===== src/rtl/ttt_pkg.sv =====
// Shared types and constants for the tic-tac-toe controller: FSM states,
// winner codes and the eight winning-line masks.
package ttt_pkg;

    localparam int unsigned N_SLOTS = 9;
    localparam int unsigned N_LINES = 8;

    typedef enum logic [1:0] {
        S_PLAY  = 2'd0,
        S_CHECK = 2'd1,
        S_OVER  = 2'd2
    } state_e;

    typedef enum logic [1:0] {
        W_NONE = 2'b00,
        W_BLUE = 2'b01,
        W_RED  = 2'b10,
        W_DRAW = 2'b11
    } winner_e;

    // Rows, columns, then the two diagonals.
    localparam logic [8:0] WIN_LINES [0:7] = '{
        9'h007, 9'h038, 9'h1C0,
        9'h049, 9'h092, 9'h124,
        9'h111, 9'h054
    };

    // Mask of the lowest-index line fully owned by board, or zero.
    function automatic logic [8:0] first_win_line(input logic [8:0] board);
        logic [8:0] line;
        line = '0;
        for (int i = int'(N_LINES) - 1; i >= 0; i--) begin
            if ((board & WIN_LINES[i]) == WIN_LINES[i]) begin
                line = WIN_LINES[i];
            end
        end
        return line;
    endfunction

endpackage


===== src/rtl/ttt_game_ctrl_next_free.sv =====
// Circular free-slot search: the first unoccupied slot after start (start
// itself excluded), wrapping 8 -> 0.
module ttt_next_free
    import ttt_pkg::*;
(
    input  logic [8:0] occupied,
    input  logic [8:0] start,
    output logic [8:0] next_oh,
    output logic       found
);

    logic [3:0] start_idx;
    logic [3:0] idx;

    always_comb begin
        start_idx = '0;
        for (int i = 0; i < int'(N_SLOTS); i++) begin
            if (start[i]) start_idx = 4'(i);
        end
        next_oh = '0;
        found   = 1'b0;
        idx     = '0;
        // Walk distances downward so the nearest free slot is the one kept.
        for (int d = int'(N_SLOTS) - 1; d >= 1; d--) begin
            idx = 4'((int'(start_idx) + d) % int'(N_SLOTS));
            if (!occupied[idx]) begin
                next_oh = 9'(1) << idx;
                found   = 1'b1;
            end
        end
    end

endmodule


===== src/rtl/ttt_game_ctrl.sv =====
// Tic-tac-toe game controller: board, cursor, turn, win/draw detection and
// blink timebase. Define TTT_WIN_FLASH_EN to flash the winning line.
module ttt_game_ctrl
    import ttt_pkg::*;
#(
    parameter int unsigned BLINK_HALF = 12_500_000
) (
    input  logic       clk,
    input  logic       rst,
    input  logic       btn_next,
    input  logic       btn_place,
    input  logic       btn_new,
    output logic       blink,
    output logic [8:0] one_hot_current,
    output logic       c_player,
    output logic [8:0] blue,
    output logic [8:0] red,
    output logic       game_over,
    output logic [1:0] winner
);

    localparam int unsigned CW = $clog2(BLINK_HALF);

    state_e     state_q, state_d;
    winner_e    winner_q, winner_d;
    logic [8:0] blue_q, blue_d, red_q, red_d, cursor_q, cursor_d;
    logic       c_player_q, c_player_d, game_over_q, game_over_d;
    logic       blink_q, blink_d;
    logic [CW-1:0] cnt_q, cnt_d;
`ifdef TTT_WIN_FLASH_EN
    logic [8:0] line_q, line_d;
`endif

    logic [8:0] occupied, mover, win_mask, nf_next;
    logic       nf_found;

    assign occupied = blue_q | red_q;
    assign mover    = c_player_q ? red_q : blue_q;
    assign win_mask = first_win_line(mover);

    // One search serves both btn_next and the post-move cursor advance.
    ttt_next_free u_next_free (
        .occupied (occupied),
        .start    (cursor_q),
        .next_oh  (nf_next),
        .found    (nf_found)
    );

    always_comb begin
        state_d     = state_q;
        winner_d    = winner_q;
        blue_d      = blue_q;
        red_d       = red_q;
        cursor_d    = cursor_q;
        c_player_d  = c_player_q;
        game_over_d = game_over_q;
        blink_d     = blink_q;
        cnt_d       = cnt_q + CW'(1);
`ifdef TTT_WIN_FLASH_EN
        line_d      = line_q;
`endif
        if (cnt_q == CW'(BLINK_HALF - 1)) begin
            cnt_d   = '0;
            blink_d = ~blink_q;
        end

        if (btn_new) begin
            state_d     = S_PLAY;
            winner_d    = W_NONE;
            blue_d      = '0;
            red_d       = '0;
            cursor_d    = 9'h001;
            c_player_d  = 1'b0;
            game_over_d = 1'b0;
`ifdef TTT_WIN_FLASH_EN
            line_d      = '0;
`endif
        end else begin
            case (state_q)
                S_PLAY: begin
                    if (btn_place) begin
                        if ((occupied & cursor_q) == '0) begin
                            if (c_player_q) red_d  = red_q | cursor_q;
                            else            blue_d = blue_q | cursor_q;
                            state_d = S_CHECK;
                        end
                    end else if (btn_next && nf_found) begin
                        cursor_d = nf_next;
                    end
                end
                S_CHECK: begin
                    if (win_mask != '0) begin
                        state_d     = S_OVER;
                        game_over_d = 1'b1;
                        winner_d    = c_player_q ? W_RED : W_BLUE;
                        cursor_d    = '0;
`ifdef TTT_WIN_FLASH_EN
                        line_d      = win_mask;
`endif
                    end else if (&occupied) begin
                        state_d     = S_OVER;
                        game_over_d = 1'b1;
                        winner_d    = W_DRAW;
                        cursor_d    = '0;
                    end else begin
                        state_d    = S_PLAY;
                        c_player_d = ~c_player_q;
                        cursor_d   = nf_next;
                    end
                end
                S_OVER: begin
                end
                default: state_d = S_PLAY;
            endcase
        end
    end

    always_ff @(posedge clk or posedge rst) begin
        if (rst) begin
            state_q     <= S_PLAY;
            winner_q    <= W_NONE;
            blue_q      <= '0;
            red_q       <= '0;
            cursor_q    <= 9'h001;
            c_player_q  <= 1'b0;
            game_over_q <= 1'b0;
            blink_q     <= 1'b0;
            cnt_q       <= '0;
`ifdef TTT_WIN_FLASH_EN
            line_q      <= '0;
`endif
        end else begin
            state_q     <= state_d;
            winner_q    <= winner_d;
            blue_q      <= blue_d;
            red_q       <= red_d;
            cursor_q    <= cursor_d;
            c_player_q  <= c_player_d;
            game_over_q <= game_over_d;
            blink_q     <= blink_d;
            cnt_q       <= cnt_d;
`ifdef TTT_WIN_FLASH_EN
            line_q      <= line_d;
`endif
        end
    end

`ifdef TTT_WIN_FLASH_EN
    // line_q is only non-zero after a win, so draws and play stay steady.
    logic [8:0] dim;
    assign dim  = line_q & {9{~blink_q}};
    assign blue = (winner_q == W_BLUE) ? (blue_q & ~dim) : blue_q;
    assign red  = (winner_q == W_RED)  ? (red_q  & ~dim) : red_q;
`else
    assign blue = blue_q;
    assign red  = red_q;
`endif

    assign blink           = blink_q;
    assign one_hot_current = cursor_q;
    assign c_player        = c_player_q;
    assign game_over       = game_over_q;
    assign winner          = winner_q;

endmodule

===== config.mk =====
export PLATFORM = asap7
export DESIGN_NAME = ttt_game_ctrl
export DESIGN_NICKNAME = d
export VERILOG_FILES = /design/src/rtl/ttt_pkg.sv /design/src/rtl/ttt_game_ctrl_next_free.sv /design/src/rtl/ttt_game_ctrl.sv
export SDC_FILE = /design/constraint.sdc
export NUM_CORES = 1
export LEC_CHECK = 0
export ABC_AREA = 1
export CORE_MARGIN = 2
export CORE_UTILIZATION = 64
export CORNER = TC
export DETAILED_ROUTE_END_ITERATION = 7
export DONT_BUFFER_PORTS = 1
export PLACE_DENSITY = 0.83
export SYNTH_ARGS = -nofsm -noshare
export SYNTH_HDL_FRONTEND = slang
export SYNTH_HIERARCHICAL = 1
export SYNTH_MINIMUM_KEEP_SIZE = 0
export SYNTH_SLANG_ARGS = --single-unit

===== constraint.sdc =====
# times in ps, capacitances in fF
create_clock -name clk -period 1890 [get_ports clk]
set_input_delay 94.5 -clock clk [delete_from_list [all_inputs] [get_ports clk]]
set_output_delay 94.5 -clock clk [all_outputs]
set_load 3 [all_outputs]

== After elaboration in Yosys (flattened, before gate mapping) ==
Index checks and enable logic that the tools add are counted.

* Register bits: 58
* Output and inout port bits: 32
* Logic and storage cells: 170

* Mux-type cells: 85
* Bitwise operators: 6
* Shifts and indexed selects: 8
* Reduce and logical (&&, ||, !) cells: 18
* Div/mod/pow operators: 8
* Magnitude comparators: 8
* Eq/ne operators: 19
* Add/sub/neg operators: 9

{| class="wikitable"
|+ Operators by type and width
! kind !! count
|-
| 2-to-1 mux 9 bit || 31
|-
| remainder unit 32 x 5 -> 32 bit (second input constant) || 8
|-
| left shift 1 x 4 -> 9 bit (first input constant) || 8
|-
| less-than comparator 4 x 5 -> 1 bit (second input constant) || 8
|-
| binary-select mux 1 bit (select 4 bit) || 8
|-
| OR 9 bit || 3
|-
| 2-to-1 mux 1 bit || 25
|-
| adder 24 x 1 -> 24 bit (second input constant) || 1
|-
| equality test 24 bit (second input constant) || 1
|-
| equality test 3 bit (second input constant) || 8
|-
| 2-to-1 mux 2 bit || 12
|-
| 2-to-1 mux 24 bit || 1
|-
| adder 4 x 3 -> 5 bit (second input constant) || 4
|-
| case mux 9 bit (2 select lines) || 1
|-
| 2-to-1 mux 3 bit || 4
|-
| inequality test 3 bit (second input constant) || 4
|-
| adder 4 x 2 -> 5 bit (second input constant) || 2
|-
| nonzero test 2 bit || 5
|-
| AND 9 bit || 1
|-
| zero test 9 bit || 1
|-
| AND reduction 3 bit || 3
|-
| AND reduction 9 bit || 1
|-
| nonzero test 9 bit || 1
|-
| inequality test 2 bit (second input constant) || 4
|-
| 13 further kinds || 16
|}

== Longest topological paths before layout ==
Gate-level depths: netlist (run 1).

* Depth in word-level cells: 25
* Mapped depth: 24
* Gate-level depth less buffers: 22

== Hierarchy ==
Netlist (run 1), hierarchy kept.

{| class="wikitable"
|+ Modules (own cells, without submodules)
! module !! times used !! sequential area each (um^2) !! cells an instance !! area each (um^2)
|-
| ttt_game_ctrl || 1 || 21.987 || 445 || 57.853
|-
| ttt_next_free || 1 || 0.000 || 402 || 39.293
|}

== Least setup slack after synthesis (run 1) ==
OpenSTA, ideal clock, no wires.

* Path kind: reg-to-reg
* Start point: register cursor_q[6], in the netlist one_hot_current[6]
* End point: register cursor_q[0], in the netlist one_hot_current[0]
* Setup slack: 1,234.9 ps
* Cell stages (with the launch flop): 24
* Library setup time: 8.7 ps
* Arrival time: 646.4 ps
* Cells stage by stage: DFFASRHQNx1 -> INVx1 -> NOR2x2 -> NAND2x2 -> NOR2x2 -> INVx6 -> NOR2x2 -> INVx3 -> AND3x1 -> NOR2x1 -> AOI21x1 -> NAND2x1 -> AOI21x1 -> BUFx6f -> AND4x1 -> NAND2x1 -> NAND3x1 -> AO21x1 -> AND2x2 -> BUFx2 -> INVx1 -> OA21x2 -> OAI21x1 -> NAND2x1

* Elaborated cells on any way between the ends: 68
* Those cells by class: add/sub: 8; div: 8; eq/ne: 1; shift: 8; mux: 41; reduce/logical: 2

{| class="wikitable"
|+ RTL lines
! what !! RTL line !! text
|-
| start: declaration || ttt_game_ctrl.sv:26 || <nowiki>logic [8:0] blue_q, blue_d, red_q, red_d, cursor_q, cursor_d;</nowiki>
|-
| start signal: assignment || ttt_game_ctrl.sv:137 || <nowiki>cursor_q <= cursor_d;</nowiki>
|-
| 2-to-1 mux 3 bit * (2 in a row) || ttt_game_ctrl_next_free.sv:18 || <nowiki>if (start[i]) start_idx = 4'(i);</nowiki>
|-
| 2-to-1 mux 4 bit * || ttt_game_ctrl_next_free.sv:18 ||
|-
| adder 4 x 4 -> 5 bit || ttt_game_ctrl_next_free.sv:25 || <nowiki>idx = 4'((int'(start_idx) + d) % int'(N_SLOTS));</nowiki>
|-
| remainder unit 32 x 5 -> 32 bit || ttt_game_ctrl_next_free.sv:25 ||
|-
| binary-select mux 1 bit (select 4 bit) || ttt_game_ctrl_next_free.sv:26 || <nowiki>if (!occupied[idx]) begin</nowiki>
|-
| 2-to-1 mux 1 bit (not written as such) || ttt_game_ctrl_next_free.sv:26 ||
|-
| 2-to-1 mux 1 bit (7 in a row) || ttt_game_ctrl_next_free.sv:26 ||
|-
| 2-to-1 mux 1 bit * || ttt_game_ctrl_next_free.sv:26 ||
|-
| via nf_found || ttt_game_ctrl.sv:35 || <nowiki>logic nf_found;</nowiki>
|-
| logical AND 1 bit * || ttt_game_ctrl.sv:87 || <nowiki>end else if (btn_next && nf_found) begin</nowiki>
|-
| inequality test 3 bit (no line) * || -- ||
|-
| AND reduction 3 bit (no line) * || -- ||
|}

Mark *: on every way through the listed nets, which the timed path passes. The rest lies on a longest branch. The select of a mux whose other input is x is not followed.
A chain may end at the register's enable or synchronous reset.

== Worst setup path after layout (run 1) ==
* Start point: register cursor_q[8], in the netlist one_hot_current[8]
* End point: register cursor_q[0], in the netlist one_hot_current[0]

* Elaborated cells on any way between the ends: 66
* Those cells by class: add/sub: 8; div: 8; eq/ne: 1; shift: 8; mux: 39; reduce/logical: 2

{| class="wikitable"
|+ RTL lines
! what !! RTL line
|-
| 2-to-1 mux 4 bit * || ttt_game_ctrl_next_free.sv:18
|-
| adder 4 x 4 -> 5 bit || ttt_game_ctrl_next_free.sv:25
|-
| remainder unit 32 x 5 -> 32 bit || ttt_game_ctrl_next_free.sv:25
|-
| binary-select mux 1 bit (select 4 bit) || ttt_game_ctrl_next_free.sv:26
|-
| 2-to-1 mux 1 bit (not written as such) || ttt_game_ctrl_next_free.sv:26
|-
| 2-to-1 mux 1 bit (7 in a row) || ttt_game_ctrl_next_free.sv:26
|-
| 2-to-1 mux 1 bit * || ttt_game_ctrl_next_free.sv:26
|-
| via nf_found || ttt_game_ctrl.sv:35
|-
| logical AND 1 bit * || ttt_game_ctrl.sv:87
|-
| inequality test 3 bit (no line) * || --
|-
| AND reduction 3 bit (no line) * || --
|}

Marked as above.

==> results.md, run 1 <==
* Drt total wl at 2.000 mm
* Kind of critical path: reg -> reg
* HP Class: in -> reg
* DP HPWL at ~1.6 mm
* Slew HR at about a quarter
* Via-to-Cell Ratio at roughly 7.4
* Total of max-cap violations at 0
* GR Overflow Total at 0
* Worst-path maximum fanout at 20
* Final Max Tran Viols at 0
* Hold Path Origin: btn_new
* Setup-failing EPs final at 0
* Critical path origin: one_hot_current[8]$_DFFE_PP0P_
* Clock tree from TritonCTS: built
* CTS Buffer Depth at 2
* Area share of and/or/nand/nor cells after synthesis at about a third
* CP Capture Type: flip-flop
* Final core occ at roughly two thirds
* Via count at just over 7000
* Sequential area share after synthesis at between 20% and 30%
* Number of inserted diodes at 0
* Setup TNS at 0 ps
* Status: finished, final reports clean
* Critical Path Source Type: flip-flop
* Commonest non-fill, non-tap cell in the layout: OAI21x1
* Layout Nets at between 800 and 900
* Most frequent cells in the layout: 135 x OAI21x1, 134 x NAND2x1, 114 x INVx1, 105 x NOR2x1, 67 x AOI21x1
* CTS Sinks at between 50 and 60
* Least-Margin Pin Slew at between 200 and 250 ps
* Share of cells above drive strength 1 at between 10% and 20%
* Clock transition at path regs at slightly below 20 ps
* CP arrival at between 800 and 900 ps
* Hold Path Stages at 1
* Compound-Gate Fraction of Synth Area at between 30% and 40%
* Cell Rows at 45
* Fill cells at roughly 840
* CTS Buf Count at 9
* RSZ-0062 raised after global routing: false
* Global-route wire length before repair at 3.220 mm
* All-layer global routing usage at 9.207%
* #FFs+latches synth at 58
* CTS resizes at 0
* Hold Fails Final Rpt at 0
* Routed len/inst at between 2 and 2.5 um
* Syn Area/Cell at approximately 0.11 um2
* Final period util at between 40% and 50%
* Drt first pass iters at 6
* Post-CTS Hold Fix Bufs at 0
* Worst EP required at 1947 ps
* Clock skew at 4.117 ps
* Number of I/O pins at 37
* Minimum clock period at between 800 and 900 ps
* Die Y at between 15 and 20 um
* Cells after synthesis at 847
* Die width at between 15 and 20 um
* Multi-input gate area at roughly 65 um2
* Max Freq at around 1200 MHz
* Synth cell types at 35
* Worst hold slack at between 20 and 30 ps
* Hold EP: state_q[1]$_DFFE_PP0P_
* Synth-to-Final Area Change at 3.766%
* Ys async rst share at between 90% and 100%
* RePlAce Congestion at about 0.59
* Reg-to-Reg End: one_hot_current[0]$_DFFE_PP1P_
* Largest net degree at the start of global routing at 59
* CTS root buf: BUFx4
* H-Tree Depth at 3
* R2r setup slk at 1058 ps
* Synth Flop Type: DFFASRHQNx1
* Post-CTS Setup Repair Bufs at 0
* Via count of the first global-routing pass at around 6400
* Xor/xnor cell area share of the yosys netlist at about 2.0%
* Final ANT Viol Nets at 0
* Largest family of logic cells by synthesized area: simple AND/OR/NAND/NOR gates
* Die ar. at ~270 um2
* Starting Density at 65.23%
* Ys Warns at 33
* Adder-cell share of the synthesized area at 0%
* Placed Area at ~100 um2
* Port buffer count at 0
* # DRC at 0
* FF-to-FF Start: one_hot_current[8]$_DFFE_PP0P_
* Core Area at roughly 150 um2
* Cell area after layout at slightly above 100 um2
* First DRT Iteration DRCs at ~120
* Mapped Area at between 90 and 100 um2
* R2R cell count at 21
* Worst-Skew Late Latency at 62 ps
* Storage element area at between 20 and 25 um2
==> state kept, by name, indices dropped and copies added (netlist names) <==
name	flops
c_player	1
winner	2
blue	9
one_hot_current	9
game_over	1
cnt_q	24
red	9
state_q	2
blink	1
==> logic make-up after synthesis <==
group	after synthesis
XOR/XNOR	12
flip-flops	58
other	1
AND/OR/NAND/NOR	343
AO/OA/AOI/OAI	267
buffers and inverters	166
==> Yosys cell counts (14+ instances only) <==
| cell | count | area, um2 |
|---|---|---|
| AND3x1 | 36 | 3.149 |
| AO21x1 | 17 | 1.487 |
| AOI21x1 | 67 | 7.815 |
| DFFASRHQNx1 | 58 | 21.99 |
| INVx1 | 115 | 5.030 |
| INVx2 | 19 | 1.108 |
| NAND2x1 | 134 | 11.72 |
| NAND2x2 | 14 | 2.041 |
| NAND3x1 | 14 | 2.245 |
| NOR2x1 | 105 | 9.185 |
| OA21x2 | 37 | 3.776 |
| OAI21x1 | 135 | 15.75 |
==> worst max-delay path, cell delays in order, from the launching register on <==
cell and delay [ps]:
DFFASRHQNx1 57, INVx1 111, INVx2 79, NAND2x2 41, NOR2x2 36, INVx6 18, NOR2x2 26, INVx3 34
AND3x1 33, NOR2x1 12, AOI21x1 14, NAND2x1 14, AOI21x1 85, AND4x1 53, NAND2x1 14, NAND3x1 17
AO21x1 19, AND2x2 40, INVx1 53, OA21x2 36, OAI21x1 9, NAND2x1 11
==> through the flow <==
step / setup WS (ps) / cells
6_report: 1058 / 983
5_1_grt: 1031 / 983
4_1_cts: 1070 / 983
3_5_place_dp: 1073 / 968
3_3_place_gp: 1082 / 968
2_1_floorplan: 1235 / 904
==> layer usage <==
layer / wire [um] / part of all wire, % / track usage (%)
M7: 0 / 0 / 0
M4: 252 / 13 / 2.959
M5: 50 / 2.5 / 1.635
M3: 1028 / 51 / 19.16
M6: 0 / 0 / 0
M2: 669 / 33 / 20.71
==> how the worst max path moves through the flow <==
| stage | to | depth (start not counted) | slack, ps |
|---|---|---|---|
| global placement | one_hot_current[0]$_DFFE_PP1P_ | 21 | 1082 |
| global route | one_hot_current[0]$_DFFE_PP1P_ | 21 | 1031 |
| finish | one_hot_current[0]$_DFFE_PP1P_ | 21 | 1058 |
| floorplan | one_hot_current[0]$_DFFE_PP1P_ | 23 | 1235 |
| CTS | one_hot_current[0]$_DFFE_PP1P_ | 21 | 1070 |
| detailed placement | one_hot_current[0]$_DFFE_PP1P_ | 21 | 1073 |
==> cell type report <==
class / count / share of cell area (%)
clock inverters: 2 / 0.1446
tie cells: 58 / 2.517
multi-input cells: 622 / 64.62
flip-flops and latches: 58 / 21.81
repair buffers: 2 / 0.1736
well taps: 90 / 2.603
clock buffers: 13 / 1.331
inverters: 138 / 6.798
Power of run 1 is left out: the tool's default activity adds up to more than one toggle a clock period on the data nets, which glitch-free logic cannot reach.
==> inputs of run 2 (changes only) <==
- CORE_UTILIZATION: 64 -> 59
- PLACE_DENSITY: 0.83 -> 0.81
- clock period: 1890 -> 740 ps (I/O delays scaled with it)
==> results.md, run 2 (synthesis gave the netlist of run 1 again) <==
* Multi-input gate area at 65.14 um2 (unchanged)
* Core Area at 158.3 um2 (+6.3%)
* All-layer global routing usage at 8.781% (-0.43 points)
* R2r setup slk at 54 ps (-1004 ps)
* CP arrival at 745 ps (-144 ps)
* Worst-Skew Late Latency at 62 ps (about the same)
* Clock skew at 3.496 ps (-0.6211 ps)
* Placed instance count at 979 (+1.1%)
* Commonest non-fill, non-tap cell in the layout: OAI21x1
* DP HPWL at 1.558 mm (-0.20%)
* Routed len/inst at 2.060 um (+1.3%)
* Status: finished, final reports clean
* Setup-failing EPs final at 0 (unchanged)
* Share of cells above drive strength 1 at 15.56% (+1.2 points)
* Slew HR at 29.84% (+6.5 points)
* H-Tree Depth at 3 (unchanged)
* Number of I/O pins at 37 (unchanged)
* CTS Buf Count at 9 (unchanged)
* Via count of the first global-routing pass at 6543 (+1.6%)
* Largest net degree at the start of global routing at 59 (unchanged)
* Total of max-cap violations at 0 (unchanged)
* Drt total wl at 2.056 mm (+2.8%)
* Storage element area at 21.99 um2 (unchanged)
* Number of inserted diodes at 0 (unchanged)
* Synth-to-Final Area Change at 5.192%
* Final ANT Viol Nets at 0 (unchanged)
* CTS resizes at 0 (unchanged)
* DP Worst Slack at 63.27 ps (-1010 ps)
* Minimum clock period at 685.6 ps (-146.4 ps)
* Layout Nets at 906 (+1.3%)
* Worst EP required at 799 ps (-1147 ps)
* Via-to-Cell Ratio at 7.323 (-0.40%)
* CTS Sinks at 58 (unchanged)
* Fill cells at 876 (+3.8%)
* Starting Density at 61.38% (-3.9 points)
* Max FFs per register at 24 (unchanged)
* Final period util at 92.64% (+49 points)
* Via count at 7308 (+1.1%)
* Cell Rows at 46 (+2.2%)
* Die ar. at 283.3 um2 (+6.4%)
* Clock transition at path regs at 21 ps (+2 ps)
* Max Freq at 1459 MHz (+21%)
* HP Class: in -> async
* Reg with most FFs: cnt_q
* Critical Path Source Type: flip-flop
* Most frequent cells in the layout: 135 x OAI21x1, 134 x NAND2x1, 114 x INVx1, 105 x NOR2x1, 67 x AOI21x1
* # DRC at 0 (unchanged)
* Port buffer count at 0 (unchanged)
* CP Capture Type: flip-flop
* CTS Buffer Depth at 2 (unchanged)
* CTS root buf: BUFx4
* Die width at 16.83 um (+3.1%)
* Drt first pass iters at 4 (-2)
* Clock tree from TritonCTS: built
* Final Max Tran Viols at 0 (unchanged)
* Worst-path maximum fanout at 12 (-40%)
* FF-to-FF Start: one_hot_current[5]$_DFFE_PP0P_
* Least-Margin Pin Slew at 224.5 ps (-20.74 ps)
* Kind of critical path: reg -> reg
* Final non-filler cell total at 998 (+1.5%)
* Die Y at 16.83 um (+3.1%)
* First DRT Iteration DRCs at 157 (+32%)
* Global-route wire length before repair at 3.264 mm (+1.4%)
* R2R cell count at 20 (-4.8%)
* Reg-to-Reg End: one_hot_current[0]$_DFFE_PP1P_
* PnR worst setup slack at 54.43 ps (-1004 ps)
* RSZ-0062 raised after global routing: false
* GR Overflow Total at 0 (unchanged)
* RePlAce Congestion at 0.5794 (-2.4%)
* Setup TNS at 0 ps (unchanged)
* Hold Fails Final Rpt at 0 (unchanged)
## run 2: cell types whose count changed in the layout (fill, tap and decap cells not counted)
| cell | before | now |
|---|---|---|
| INVx4 | 0 | 1 |
| BUFx8 | 0 | 1 |
| BUFx10 | 1 | 2 |
| BUFx2 | 3 | 4 |
| BUFx3 | 2 | 11 |
## run 2: worst max-delay path by stage
stage | from | endpoint | slack (ps)
4_1_cts | one_hot_current[5]$_DFFE_PP0P_ | one_hot_current[0]$_DFFE_PP1P_ | 60
3_3_place_gp | one_hot_current[5]$_DFFE_PP0P_ | one_hot_current[0]$_DFFE_PP1P_ | 73
2_1_floorplan | one_hot_current[6]$_DFFE_PP0P_ | one_hot_current[0]$_DFFE_PP1P_ | 85
6_report | one_hot_current[5]$_DFFE_PP0P_ | one_hot_current[0]$_DFFE_PP1P_ | 54
5_1_grt | one_hot_current[5]$_DFFE_PP0P_ | one_hot_current[0]$_DFFE_PP1P_ | 25
3_5_place_dp | one_hot_current[5]$_DFFE_PP0P_ | one_hot_current[0]$_DFFE_PP1P_ | 63
## run 2: final cells by class
cell class / instances / share of cell area, %
Clock buffer: 13 / 1.541
Tap cell: 92 / 2.625
Sequential cell: 58 / 21.52
Inverter: 138 / 6.706
Timing Repair Buffer: 14 / 1.156
Multi-Input combinational cell: 622 / 63.75
Clock inverter: 3 / 0.2283
Tie cell: 58 / 2.483
## run 2: critical path: stages (launching register included)
cell	delay [ps]
DFFASRHQNx1	64
INVx1	49
OAI21x1	35
INVx1	17
AOI21x1	61
NAND2x1	59
INVx1	55
NOR2x1	31
INVx1	18
OAI21x1	17
AND2x2	23
AOI21x1	14
AND4x1	34
NAND2x1	12
NAND3x1	17
AO21x1	19
AND2x2	40
INVx1	53
OA21x2	36
OAI21x1	9
NAND2x1	10
## run 2: timing repair
item,4_1_cts,5_1_grt
hold endpoints to repair,6,0
hold buffers,3,0
setup buffers,0,0
endpoints found under the setup margin,0,0
## run 2: metrics by stage
stage                     utilization (%)  hold slack [ps]  instance area, um2
after floorplan                         -            50.94               99.64
after global placement              63.28            35.02               100.2
after detailed placement            63.28            34.83               100.2
after CTS                           64.56            7.805               102.2
after global routing                64.56            4.348               102.2
final                               64.56            2.351               102.2
## run 2: metal layers
layer  wire length, um  vias to the layer above  track usage, %
M5                  40                        0           1.467
M4                 258                       46           2.225
M7                   0                        -               0
M3                1050                      524           18.45
M6                   0                        0               0
M2                 706                     3948           20.07
M1                   -                     2790               -
Power of run 2 is left out for the same reason.
==> inputs of run 3 (changes only) <==
- CORE_UTILIZATION: 59 -> 64
- PLACE_DENSITY: 0.81 -> 0.83
- clock period: 740 -> 679 ps (I/O delays scaled with it)
==> results.md, run 3 (synthesis gave the netlist of run 1 again) <==
* Final period util at 96.21% (+3.6 points)
* RePlAce Congestion at 0.5937 (+2.5%)
* Setup TNS at 0 ps (unchanged)
* Cell Rows at 45 (-2.2%)
* Critical Path Source Type: flip-flop
* Routed len/inst at 2.072 um (+0.57%)
* Drt total wl at 2.074 mm (+0.88%)
* Share of cells above drive strength 1 at 16.03% (+0.46 points)
* CTS Buf Count at 9 (unchanged)
* Number of inserted diodes at 0 (unchanged)
* Crit path buf inv count at 6 (+1)
* Reg with most FFs: cnt_q
* Slew HR at 24.51% (-5.3 points)
* Max FFs per register at 24 (unchanged)
* Via count of the first global-routing pass at 6561 (+0.28%)
* DP HPWL at 1.577 mm (+1.2%)
* Critical-path top delay cell: DFFASRHQNx1
* Final ANT Viol Nets at 0 (unchanged)
* HP Class: in -> async
* Total of max-cap violations at 0 (unchanged)
* Layout Nets at 911 (+0.55%)
* # DRC at 0 (unchanged)
* Port buffer count at 0 (unchanged)
* Least-Margin Pin Slew at 241.6 ps (+17.05 ps)
* Largest net degree at the start of global routing at 59 (unchanged)
* All-layer global routing usage at 9.382% (+0.60 points)
* Minimum clock period at 653.3 ps (-32.29 ps)
* Setup-failing EPs final at 0 (unchanged)
* Core Area at 148.9 um2 (-5.9%)
* Worst EP required at 738 ps (-61 ps)
* CP arrival at 712 ps (-33 ps)
* Via count at 7413 (+1.4%)
* CP Capture Type: flip-flop
* Commonest non-fill, non-tap cell in the layout: OAI21x1
* Worst-Skew Late Latency at 62 ps (about the same)
* Critical path's top delay family: simple AND/OR/NAND/NOR gates
* Starting Density at 65.23% (+3.9 points)
* CTS Sinks at 58 (unchanged)
* Number of I/O pins at 37 (unchanged)
* Clock skew at 3.801 ps (+0.3053 ps)
* Die ar. at 266.3 um2 (-6.0%)
* Crit path to: one_hot_current[0]$_DFFE_PP1P_
* RSZ-0062 raised after global routing: false
* Max Freq at 1531 MHz (+4.9%)
* Most frequent CP cell: INVx1
* Post-CTS Setup Repair Bufs at 0 (unchanged)
* Kind of critical path: reg -> reg
* Most frequent cells in the layout: 135 x OAI21x1, 134 x NAND2x1, 114 x INVx1, 105 x NOR2x1, 67 x AOI21x1
* Cells along the critical path: INVx1 > BUFx3 > NOR2x2 > NAND2x2 > NOR2x2 > INVx6 > OAI21x1 > NOR2x1 > INVx1 > AOI21x1 > NAND2x1 > AOI21x1 > NOR2x1 > INVx1 > AND4x1 > NAND2x1 > NAND3x1 > AO21x1 > AND2x2 > INVx1 > OA21x2 > OAI21x1 > NAND2x1
* Status: finished, final reports clean
* H-Tree Depth at 3 (unchanged)
* GR Overflow Total at 0 (unchanged)
* Reg-to-Reg End: one_hot_current[0]$_DFFE_PP1P_
* Final Max Tran Viols at 0 (unchanged)
* Fill cells at 813 (-7.2%)
* Hold Fails Final Rpt at 0 (unchanged)
* CTS Buffer Depth at 2 (unchanged)
* Synth-to-Final Area Change at 5.568%
* First DRT Iteration DRCs at 117 (-25%)
* Global-route wire length before repair at 3.268 mm (+0.12%)
* CTS root buf: BUFx4
* Clock tree from TritonCTS: built
* Worst-path maximum fanout at 10 (-2)
* Critical path origin: one_hot_current[5]$_DFFE_PP0P_
* Via-to-Cell Ratio at 7.406 (+1.1%)
* Crit-path max cell delay at 66 ps (+2 ps)
* R2r setup slk at 26 ps (-29 ps)
* Die width at 16.32 um (-3.0%)
* Drt first pass iters at 4 (unchanged)
* R2R cell count at 23 (+15%)
* FF-to-FF Start: one_hot_current[5]$_DFFE_PP0P_
* Die Y at 16.32 um (-3.0%)
* CP Depth at 23 (+15%)
* Clock transition at path regs at 22 ps (about the same)
-- run 3: worst min-delay path by stage --
stage / end / start / slack (ps)
6_report: game_over$_DFFE_PP0P_ / rst / 2
2_1_floorplan: c_player$_DFFE_PP0P_ / btn_new / 50
3_3_place_gp: state_q[1]$_DFFE_PP0P_ / btn_new / 32
5_1_grt: game_over$_DFFE_PP0P_ / rst / 5
3_5_place_dp: state_q[1]$_DFFE_PP0P_ / btn_new / 31
4_1_cts: game_over$_DFFE_PP0P_ / rst / 4
-- run 3: layout make-up --
class                           instances  area (um2)  area share (%)
Clock buffer                           13       1.545           1.507
Clock inverter                          3      0.2479          0.2417
Inverter                              138       6.853           6.682
Sequential cell                        58       21.99           21.44
Tie cell                               58       2.537           2.474
Timing Repair Buffer                   19       1.618           1.578
Multi-Input combinational cell        622       65.14           63.52
Tap cell                               90       2.624           2.559
-- run 3: repair_timing --
item	4_1_cts	5_1_grt
resized for setup	0	0
hold buffers	3	0
endpoints found under the hold margin	6	0
-- run 3: metal layers --
layer	vias up	share of wire, %	global-route usage [%]	routed length [um]
M7	-	0	0	0
M6	0	0	0	0
M5	2	2.1	1.558	44
M4	45	13	2.382	265
M3	517	51	19.38	1052
M2	4049	34	21.94	712
M1	2800	-	-	-
-- run 3: per-stage QoR --
stage | cells | instance area (um2) | hold WS (ps) | util (%) | setup WS (ps)
3_5_place_dp | 982 | 100.5 | 31.31 | 67.51 | 36.09
4_1_cts | 1001 | 102.6 | 4.414 | 68.86 | 34.61
5_1_grt | 1001 | 102.6 | 4.813 | 68.86 | 2.158
2_1_floorplan | 904 | 99.64 | 50.04 | - | 23.90
6_report | 1001 | 102.6 | 1.666 | 68.86 | 25.72
3_3_place_gp | 982 | 100.5 | 31.50 | 67.51 | 43.45
Power of run 3 is left out for the same reason.
